### src/rtl/skinny_mask_pkg.sv
`default_nettype none
// +--------------------------------------------------------------------------+
// | skinny_mask_pkg : shared constants and FSM encoding for the sequencer    |
// | Rev 1.0                                                                  |
// +--------------------------------------------------------------------------+
package skinny_mask_pkg;

  localparam int NIBBLES = 16;
  localparam int RND_W   = 24;
  localparam int STATE_W = 4 * NIBBLES;
  localparam int IDX_W   = $clog2(NIBBLES);
  localparam int CNT_W   = $clog2(NIBBLES + 1);

  localparam logic [CNT_W-1:0] NIB_CNT = CNT_W'(NIBBLES);

  localparam int R_LSB    = 0;
  localparam int RC0_LSB  = 12;
  localparam int RC1_LSB  = 16;
  localparam int KLMN_LSB = 20;

  typedef enum logic [1:0] {
    ST_IDLE  = 2'd0,
    ST_RUN   = 2'd1,
    ST_DRAIN = 2'd2,
    ST_DONE  = 2'd3
  } seq_state_e;

endpackage
`default_nettype wire

### src/rtl/share_valid_pipe.sv
`default_nettype none
// +--------------------------------------------------------------------------+
// | share_valid_pipe : LAT-deep {valid, index} shift register that mirrors   |
// | the S-box stage latency so captures land on the issued nibble. Rev 1.0   |
// +--------------------------------------------------------------------------+
module share_valid_pipe #(
  parameter int LAT   = 1,
  parameter int IDX_W = 4
) (
  input  logic             clk,
  input  logic             rst,
  input  logic             push_valid_i,
  input  logic [IDX_W-1:0] push_idx_i,
  output logic             head_valid_o,
  output logic [IDX_W-1:0] head_idx_o
);

  logic [LAT-1:0]   valid_q;
  logic [IDX_W-1:0] idx_q [LAT];

  always_ff @(posedge clk) begin
    if (rst) begin
      valid_q <= '0;
      for (int i = 0; i < LAT; i++) idx_q[i] <= '0;
    end else begin
      valid_q[0] <= push_valid_i;
      idx_q[0]   <= push_idx_i;
      for (int i = 1; i < LAT; i++) begin
        valid_q[i] <= valid_q[i-1];
        idx_q[i]   <= idx_q[i-1];
      end
    end
  end

  assign head_valid_o = valid_q[LAT-1];
  assign head_idx_o   = idx_q[LAT-1];

endmodule
`default_nettype wire

### src/rtl/masked_nibble_sequencer.sv
`default_nettype none
// +--------------------------------------------------------------------------+
// | masked_nibble_sequencer : streams a 3-share 64-bit state nibble by       |
// | nibble through a masked S-box stage and writes results back. Rev 1.0    |
// +--------------------------------------------------------------------------+
module masked_nibble_sequencer
  import skinny_mask_pkg::*;
#(
  parameter int LAT = 1
) (
  input  logic               clk,
  input  logic               rst,
  input  logic               start,
  input  logic [STATE_W-1:0] state_in1,
  input  logic [STATE_W-1:0] state_in2,
  input  logic [STATE_W-1:0] state_in3,
  input  logic [RND_W-1:0]   rnd,
  input  logic               rnd_valid,
  output logic               rnd_ready,
  output logic [3:0]         sb_in1,
  output logic [3:0]         sb_in2,
  output logic [3:0]         sb_in3,
  output logic [11:0]        sb_r,
  output logic [3:0]         sb_rc0,
  output logic [3:0]         sb_rc1,
  output logic [3:0]         sb_klmn,
  input  logic [3:0]         sb_out1,
  input  logic [3:0]         sb_out2,
  input  logic [3:0]         sb_out3,
  output logic [STATE_W-1:0] state_out1,
  output logic [STATE_W-1:0] state_out2,
  output logic [STATE_W-1:0] state_out3,
  output logic               busy,
  output logic               done
);

  seq_state_e         state_q;
  logic [CNT_W-1:0]   issue_cnt_q, issue_cnt_d;
  logic [CNT_W-1:0]   cap_cnt_q, cap_cnt_d;
  logic [STATE_W-1:0] buf_q [3];
  logic [STATE_W-1:0] buf_d [3];
  logic [STATE_W-1:0] out_q [3];
  logic               busy_q, done_q;

  logic [STATE_W-1:0] state_in_w [3];
  logic [3:0]         sb_out_w [3];
  logic [3:0]         sb_in_w [3];
  logic               accept, issue_fire, cap_valid;
  logic [IDX_W-1:0]   issue_idx, cap_idx;

  assign state_in_w[0] = state_in1;
  assign state_in_w[1] = state_in2;
  assign state_in_w[2] = state_in3;
  assign sb_out_w[0]   = sb_out1;
  assign sb_out_w[1]   = sb_out2;
  assign sb_out_w[2]   = sb_out3;

  assign accept     = (state_q == ST_IDLE) && start;
  // Gated by rst so nothing is presented to the stage while a reset is pending
  assign rnd_ready  = !rst && (state_q == ST_RUN) && (issue_cnt_q < NIB_CNT);
  assign issue_fire = rnd_valid && rnd_ready;
  assign issue_idx  = issue_cnt_q[IDX_W-1:0];

  share_valid_pipe #(
    .LAT   (LAT),
    .IDX_W (IDX_W)
  ) u_pipe (
    .clk          (clk),
    .rst          (rst),
    .push_valid_i (issue_fire),
    .push_idx_i   (issue_idx),
    .head_valid_o (cap_valid),
    .head_idx_o   (cap_idx)
  );

  // Stage inputs are forced to zero whenever no word is consumed this cycle
  always_comb begin
    for (int s = 0; s < 3; s++) begin
      sb_in_w[s] = issue_fire ? buf_q[s][{issue_idx, 2'b00} +: 4] : 4'h0;
    end
    sb_r    = issue_fire ? rnd[R_LSB    +: 12] : 12'h0;
    sb_rc0  = issue_fire ? rnd[RC0_LSB  +: 4]  : 4'h0;
    sb_rc1  = issue_fire ? rnd[RC1_LSB  +: 4]  : 4'h0;
    sb_klmn = issue_fire ? rnd[KLMN_LSB +: 4]  : 4'h0;
  end

  assign sb_in1 = sb_in_w[0];
  assign sb_in2 = sb_in_w[1];
  assign sb_in3 = sb_in_w[2];

  always_comb begin
    for (int s = 0; s < 3; s++) begin
      buf_d[s] = buf_q[s];
      if (accept) begin
        buf_d[s] = state_in_w[s];
      end else if (cap_valid) begin
        buf_d[s][{cap_idx, 2'b00} +: 4] = sb_out_w[s];
      end
    end
    issue_cnt_d = accept ? '0 : issue_cnt_q + CNT_W'(issue_fire);
    cap_cnt_d   = accept ? '0 : cap_cnt_q + CNT_W'(cap_valid);
  end

  // Transitions look at next-state counts so done lands right after the last capture
  always_ff @(posedge clk) begin
    if (rst) begin
      state_q     <= ST_IDLE;
      busy_q      <= 1'b0;
      done_q      <= 1'b0;
      issue_cnt_q <= '0;
      cap_cnt_q   <= '0;
      for (int s = 0; s < 3; s++) begin
        buf_q[s] <= '0;
        out_q[s] <= '0;
      end
    end else begin
      issue_cnt_q <= issue_cnt_d;
      cap_cnt_q   <= cap_cnt_d;
      for (int s = 0; s < 3; s++) buf_q[s] <= buf_d[s];
      done_q <= 1'b0;
      case (state_q)
        ST_IDLE: begin
          if (start) begin
            state_q <= ST_RUN;
            busy_q  <= 1'b1;
          end
        end
        ST_RUN: begin
          if (issue_cnt_d == NIB_CNT) state_q <= ST_DRAIN;
        end
        ST_DRAIN: begin
          if (cap_cnt_d == NIB_CNT) begin
            state_q <= ST_DONE;
            busy_q  <= 1'b0;
            done_q  <= 1'b1;
            for (int s = 0; s < 3; s++) out_q[s] <= buf_d[s];
          end
        end
        ST_DONE: state_q <= ST_IDLE;
        default: state_q <= ST_IDLE;
      endcase
    end
  end

  assign state_out1 = out_q[0];
  assign state_out2 = out_q[1];
  assign state_out3 = out_q[2];
  assign busy       = busy_q;
  assign done       = done_q;

endmodule
`default_nettype wire
### config.mk
export PLATFORM = ihp-sg13g2
export DESIGN_NAME = masked_nibble_sequencer
export DESIGN_NICKNAME = d
export VERILOG_FILES = /design/src/rtl/skinny_mask_pkg.sv /design/src/rtl/share_valid_pipe.sv /design/src/rtl/masked_nibble_sequencer.sv
export SDC_FILE = /design/constraint.sdc
export NUM_CORES = 1
export LEC_CHECK = 0
export CAP_MARGIN = 25
export CORE_ASPECT_RATIO = 0.8
export CORE_UTILIZATION = 40
export CTS_CLUSTER_SIZE = 6
export DETAILED_ROUTE_END_ITERATION = 6
export DONT_BUFFER_PORTS = 1
export PLACE_DENSITY = 0.62
export SYNTH_ARGS = -nofsm -noshare
export SYNTH_HDL_FRONTEND = slang
export SYNTH_SLANG_ARGS = --single-unit
export TNS_END_PERCENT = 20
### constraint.sdc
create_clock -name clk -period 2.1 [get_ports clk]
set_clock_uncertainty 0.05 [all_clocks]
set_input_delay 0.42 -clock clk [delete_from_list [all_inputs] [get_ports clk]]
set_output_delay 0.42 -clock clk [all_outputs]
set_load 0.01 [all_outputs]
==> flow_metrics.py, run 1 <==
metrics = {
    "status": {
        "status": "complete, but fails checks",
        "violations": "max-fanout violations",
    },
    "route": {
        "drt_iter0_markers": 1183,
        "wl_per_cell_microns": 43.7,
        "vias_per_cell": 6.87,
        "vias": 17600,
        "routed_wl_microns": 112000,
        "ant_nets": 0,
        "drc_errors": 0,
        "first_pass_iters": 5,
    },
    "critical_path": {
        "worst_setup_path_start_kind": "flip-flop",
        "cp.depth": 4,
        "crit_path_max_fanout": 6,
        "reg2reg_depth": 8,
        "end_kind": "primary output",
        "path_cells": "buf_1, mux4_1, mux4_1, and2_1",
        "cpMostUsedCell": "mux4_1",
        "crit_type": "flip-flop to primary output",
        "path_buf_inv": 1,
        "crit_family": "multiplexers",
        "worstPathArrival_ns": 1.52,
        "critPathRequiredTime_ns": 1.63,
        "cpMaxStageDelayCell": "mux4_1",
        "critPathMaxStageDelay_ns": 0.32,
    },
    "final_layout": {
        "syn2layout_area_growth_pct": 20.6,
        "final_area_sq_um": 44000,
        "fillers": 5116,
        "finalNetCount": 2773,
        "stdcell_count": 2553,
        "diodes": 0,
        "drive_above_1_share_pct": 5.84,
    },
    "place": {
        "gp_congestion": 0.535,
        "portBuffers": 0,
        "placed_cells_incl_taps": 2454,
        "post-dp-hpwl_microns": 92400,
        "placed_cell_area_sq_um": 39500,
        "place_ws_ns": 0.200,
    },
    "floorplan": {
        "core_area_sq_um": 90400,
        "ios": 463,
        "tap_cells": 0,
        "die_width_microns": 373,
        "fp.dieH_microns": 305,
        "die-area_sq_um": 114000,
        "start_util_pct": 40.3,
        "placementRows": 71,
    },
    "timing": {
        "fmax_mhz": 503,
        "worst_slew_pin_slew_ns": 0.529,
        "layout_setup_ws_ns": 0.111,
        "fin_crit_ns": 1.99,
        "drv_fanout": 1,
        "setup_viol": 0,
        "rsz0062_at_grt": "no",
        "maxSlewHeadroom_pct": 78.9,
        "finalHoldViolCount": 0,
        "period_share_pct": 94.7,
        "drv_slew": 0,
        "tns_ns": 0,
    },
    "run": {
        "maxCapViolCount": 0,
    },
    "yosys": {
        "synth-seq-cells": 403,
        "syn_area_per_cell_sq_um": 18.2,
        "yosys_warnings": 2,
        "syn_inst": 2006,
        "synth_top_cell_area_share_pct": 54.1,
        "ys_types": 32,
        "synthesis.area_sq_um": 36500,
        "seq_area_frac_synth_pct": 54.1,
        "synth_top_area_cell": "dfrbpq_1",
        "synthTopCellsByArea": "dfrbpq_1, o21ai_1, a221oi_1, mux4_1, a21oi_1",
    },
    "cts": {
        "clkSlewWorstSetupHoldPaths_ns": 0.02,
        "cts_tree": "built",
        "cts_made_buffers": 85,
        "cts_buffer_depth": 3,
        "htree_levels": 4,
        "clock_latency_ns": 0.33,
        "cts_sinks": 403,
        "root_buffer": "buf_16",
        "cts_setup_buffers": 0,
    },
    "power": {
        "p_total_mw": 21.4,
        "powerDensity_nw_per_um2": 486,
        "vdd_drop_max_mv": 16.0,
        "p_leak_nw": 3160,
    },
    "global_routing": {
        "grt_pass1_vias": 17300,
        "grt_antenna_before_repair": 0,
        "grt_first_pass_wirelength_microns": 153000,
        "gr-total-overflow": 0,
        "grt_max_degree": 126,
        "grt_usage_pct": 12.4,
    },
    "worst_hold_path": {
        "hold_path_class": "input pin to flip-flop",
        "whs_path_depth": 1,
    },
}
power by group:
part / internal, mW / switching, mW / total (mW)
Combinational: 0.313 / 0.636 / 0.949
Clock: 6.69 / 2.85 / 9.54
Sequential: 10.8 / 0.146 / 10.9
Total: 17.8 / 3.63 / 21.4
what timing repair did:
action	CTS	global route
setup endpoints to repair	6	9
hold buffers	0	0
gates cloned	0	0
resized for setup	6	4
area by class of cell:
| cell class | instances | area, sq um | share of cell area (%) |
|---|---|---|---|
| Sequential cell | 403 | 19700 | 44.9 |
| Multi-Input combinational cell | 1322 | 14300 | 32.5 |
| Clock buffer | 97 | 4400 | 10.0 |
| Tie cell | 403 | 2920 | 6.65 |
| Timing Repair Buffer | 320 | 2570 | 5.85 |
| Inverter | 6 | 34.5 | 0.0784 |
| Clock inverter | 2 | 16.3 | 0.0371 |
logic make-up after synthesis:
logic type                count (synthesis)  share of synthesized area (%)
AOI/OAI and AO/OA                       687                           20.0
xor gates and xnor gates                  9                          0.358
buffers and inverters                   280                           6.69
DFF                                     403                           54.1
muxes                                    60                           5.94
other                                     1                         0.0199
and+or+nand+nor                         566                           12.9
Yosys cell counts:
cell type	count
a21o_1	40
a21oi_1	160
a221oi_1	152
a22oi_1	40
and2_1	82
and3_1	4
and4_1	3
buf_1	154
buf_2	95
buf_4	18
buf_8	7
dfrbpq_1	403
inv_1	5
inv_2	1
mux2_1	6
mux4_1	54
nand2_1	116
nand2_2	2
nand2b_1	11
nand3_1	91
nand3b_1	2
nand4_1	5
nor2_1	158
nor2b_1	10
nor3_1	12
nor3_2	1
o21ai_1	295
or2_1	68
or3_1	1
tiehi	1
xnor2_1	4
xor2_1	5
worst paths after layout:
kind	slack, ns	end	start
setup reg to reg	0.17	out_q[0][95]	u_pipe.head_valid_o
hold reg to reg	0.27	out_q[0][142]	out_q[0][142]
setup / recovery	0.11	sb_in2[3]	issue_cnt_q[0]
hold / removal	0.11	out_q[0][188]	rst
through the flow:
| step | util, % | hold slack [ns] |
|---|---|---|
| 3_5_place_dp | 43.7 | 0.268 |
| 2_1_floorplan | - | 0.236 |
| 4_1_cts | 48.6 | 0.104 |
| 3_3_place_gp | 43.7 | 0.263 |
| 6_report | 48.6 | 0.109 |
| 5_1_grt | 48.6 | 0.0874 |
state kept, by name (all words and copies together) (netlist names):
| register | flops |
|---|---|
| done | 1 |
| state_q | 2 |
| buf_q | 192 |
| busy | 1 |
| out_q | 192 |
| issue_cnt_q | 5 |
| cap_cnt_q | 5 |
| u_pipe.idx_q | 4 |
| u_pipe.head_valid_o | 1 |
placed cells by master (no fill, tap or decap), types with 91 or more instances in the layout:
master    netlist  routed
a21oi_1       160     159
a221oi_1      152     152
buf_1         154     277
buf_16          0      97
dfrbpq_1      403     400
nand2_1       116     116
nand3_1        91      91
nor2_1        158     158
o21ai_1       295     295
tiehi           1     403
per-layer routing:
layer | up-vias | track usage [%] | wire length, microns
Metal5 | - | 0.0543 | 410
Metal4 | 34 | 0.435 | 5860
Metal3 | 798 | 21.0 | 51900
Metal2 | 8419 | 28.6 | 53300
Metal1 | 8299 | - | -
No activity file was read; power rests on OpenSTA's default activity.
==> run 2, diff against run 1 <==
--- a/config.mk
+++ b/config.mk
@@ -5,14 +5,16 @@
 export SDC_FILE = /design/constraint.sdc
 export NUM_CORES = 1
 export LEC_CHECK = 0
+export ABC_AREA = 1
 export CAP_MARGIN = 25
 export CORE_ASPECT_RATIO = 0.8
 export CORE_UTILIZATION = 40
 export CTS_CLUSTER_SIZE = 6
 export DETAILED_ROUTE_END_ITERATION = 6
 export DONT_BUFFER_PORTS = 1
-export PLACE_DENSITY = 0.62
+export PLACE_DENSITY = 0.53
 export SYNTH_ARGS = -nofsm -noshare
 export SYNTH_HDL_FRONTEND = slang
+export SYNTH_HIERARCHICAL = 1
 export SYNTH_SLANG_ARGS = --single-unit
 export TNS_END_PERCENT = 20
==> flow_metrics.py, run 2 <==
metrics = {
    "status": {
        "status": "complete, but fails checks",
        "violations": "max-fanout violations",
    },
    "power": {
        "p_leak_nw": 3200,
        "vdd_drop_max_mv": 11.7,
        "intPower_mw": 17.8,
        "combPwrFrac_pct": 5.5,
        "p_sw_share_pct": 17.5,
        "p_seq_share_pct": 50.4,
        "powerDensity_nw_per_um2": 470,
        "power.switching_mw": 3.79,
        "pwr-share-clk_pct": 44.1,
    },
    "cts": {
        "hold_buffers": 0,
        "cts_tree": "built",
        "cts_made_buffers": 85,
        "clkSlewWorstSetupHoldPaths_ns": 0.02,
        "root_buffer": "buf_16",
        "cts_sinks": 403,
        "htree_levels": 4,
        "clock_latency_ns": 0.33,
        "cts_buffer_depth": 3,
    },
    "timing": {
        "tns_ns": 0,
        "setup_viol": 0,
        "rsz0062_at_grt": "yes",
        "finalHoldViolCount": 0,
        "fmax_mhz": 501,
        "drv_slew": 0,
        "maxSlewHeadroom_pct": 86.6,
        "worst_slew_pin_slew_ns": 0.337,
        "period_share_pct": 95.0,
        "drv_fanout": 1,
        "fin_crit_ns": 1.99,
    },
    "yosys": {
        "dominantRegCellSynth": "dfrbpq_1",
        "syn_area_per_cell_sq_um": 14.7,
        "yosysMostFrequentCell": "o21ai_1",
        "synth_top_cell_area_share_pct": 52.0,
        "seq_area_frac_synth_pct": 52.0,
        "syn_inst": 2585,
        "yosys_warnings": 6,
        "synthTopCellsByArea": "dfrbpq_1, o21ai_1, nand2_1, a21oi_1, nor2_1",
        "synth_top_area_cell": "dfrbpq_1",
        "synth_commonest_cells": "o21ai_1, dfrbpq_1, nand2_1",
        "synthesis.area_sq_um": 38000,
        "ys_types": 30,
        "synth-seq-cells": 403,
    },
    "critical_path": {
        "worstPathArrival_ns": 1.52,
        "path_cells": "buf_8, buf_4, buf_8, a21oi_1, o21ai_1, nand3_1, nand3_1, and3_2",
        "cpMaxStageDelayCell": "dfrbpq_2",
        "path_buf_inv": 3,
        "critPathRequiredTime_ns": 1.63,
        "critPathMaxStageDelay_ns": 0.23,
        "crit_family": "simple AND/OR/NAND/NOR gates",
        "end_kind": "primary output",
        "worst_setup_path_start_kind": "flip-flop",
        "crit_path_max_fanout": 7,
        "crit_type": "flip-flop to primary output",
    },
    "route": {
        "ant_nets": 0,
        "first_pass_iters": 5,
        "wl_per_cell_microns": 37.5,
        "drt_iter0_markers": 1428,
        "drc_errors": 0,
        "vias_per_cell": 6.06,
        "vias": 19300,
        "routed_wl_microns": 120000,
    },
    "place": {
        "portBuffers": 0,
        "gp_congestion": 0.606,
        "post-dp-hpwl_microns": 99800,
    },
    "floorplan": {
        "fp.dieH_microns": 311,
        "die-area_sq_um": 118000,
        "placementRows": 72,
        "ios": 463,
        "core_area_sq_um": 93500,
        "tap_cells": 0,
        "die_width_microns": 379,
        "start_util_pct": 40.6,
    },
    "global_routing": {
        "grt_antenna_before_repair": 0,
        "grt_max_degree": 113,
        "grt_usage_pct": 12.8,
        "grt_pass1_vias": 19100,
        "grt_first_pass_wirelength_microns": 165000,
        "gr-total-overflow": 0,
    },
    "final_layout": {
        "fillers": 5575,
        "mostFrequentLayoutCells": "o21ai_1, tiehi, dfrbpq_1, nand2_1, a21oi_1",
        "diodes": 0,
        "final_common_cell": "o21ai_1",
        "syn2layout_area_growth_pct": 21.2,
        "finalNetCount": 3411,
        "reg_top3": "buf_q (192), out_q (192)",
        "drive_above_1_share_pct": 7.02,
        "postLayoutCoreUtil_pct": 49.2,
    },
    "run": {
        "maxCapViolCount": 0,
    },
    "worst_hold_path": {
        "hold_path_class": "input pin to flip-flop",
    },
}
run 2: cell count changes in the layout (fill, tap and decap cells not counted), sizes merged, moves of 40 or more:
cell and change:
inv +257, mux4 -54, nand2 +252, a22oi +53
nand3 +40, o21ai +109, nor2 +76, a221oi -150
or2 -68, a21oi +112
run 2: power by group through the flow:
stage	Sequential [mW]	Combinational, mW	Clock (mW)
2_1_floorplan	10.9	0.821	0
3_3_place_gp	11.0	1.15	0
3_5_place_dp	11.0	1.16	0
4_1_cts	10.9	1.17	9.56
5_1_grt	10.9	1.34	9.88
6_report	10.9	1.19	9.53
run 2: repair_timing:
action | in CTS | in global routing
endpoints found under the setup margin | 12 | 39
endpoints found under the hold margin | 0 | 0
setup buffers | 0 | 4
pin swaps | 1 | 7
resized for setup | 7 | 36
run 2: routing by layer:
layer | up-vias | routed length (microns) | GRT usage, %
Metal4 | 28 | 5910 | 0.659
Metal2 | 8996 | 61400 | 31.4
Metal5 | - | 369 | 0.107
Metal3 | 704 | 52000 | 20.1
Metal1 | 9601 | - | -
run 2: worst paths after layout:
path                                      end  slack, ns  cells past startpoint                start
worst max-delay path                sb_in1[3]       0.11                      8       issue_cnt_q[0]
worst max register to register  out_q[0][191]       0.14                     12  u_pipe/head_valid_o
worst min register to register   out_q[0][24]       0.27                      2         out_q[0][24]
worst min-delay path             buf_q[0][26]       0.12                      1                  rst
run 2: layout make-up:
class                      count  area, sq um  share of cell area (%)
sequential                   403        19700                    42.9
multi-input combinational   1700        14600                    31.8
clock buffer                  97         4400                    9.57
tie                          403         2920                    6.36
timing repair buffer         323         2790                    6.06
inverter                     263         1480                    3.21
clock inverter                 2         16.3                  0.0355
run 2: through the flow:
stage                     instances  hold WS, ns  power (mW)  area (sq um)  setup slack [ns]
after global routing           3191        0.126        22.1         46000           -0.0303
after global placement         3088        0.269        12.1         41400             0.107
after CTS                      3187        0.122        21.6         45800           -0.0433
after detailed placement       3088        0.272        12.1         41400            0.0324
after floorplan                2986        0.197        11.7         40900             0.459
final                          3191        0.122        21.6         46000             0.105
run 2: kinds of logic (layout without fill, tap and decap cells):
group,count (synthesis),in the layout,share of synthesized area (%)
simple gates,928,928,19.6
other cells,2,403,0.0382
buf+inv,480,685,9.41
compound gates,772,772,18.9
flops,403,403,52.0
run 2: worst register-to-register path: stages (launching register included):
cell and delay, ns:
dfrbpq_1 0.25, inv_1 0.11, nor2_1 0.13, inv_2 0.10, nor2_2 0.09, inv_2 0.11, nand2_1 0.09, buf_4 0.17
buf_1 0.19, a22oi_1 0.09, o21ai_1 0.25, nand2_1 0.14, o21ai_1 0.05
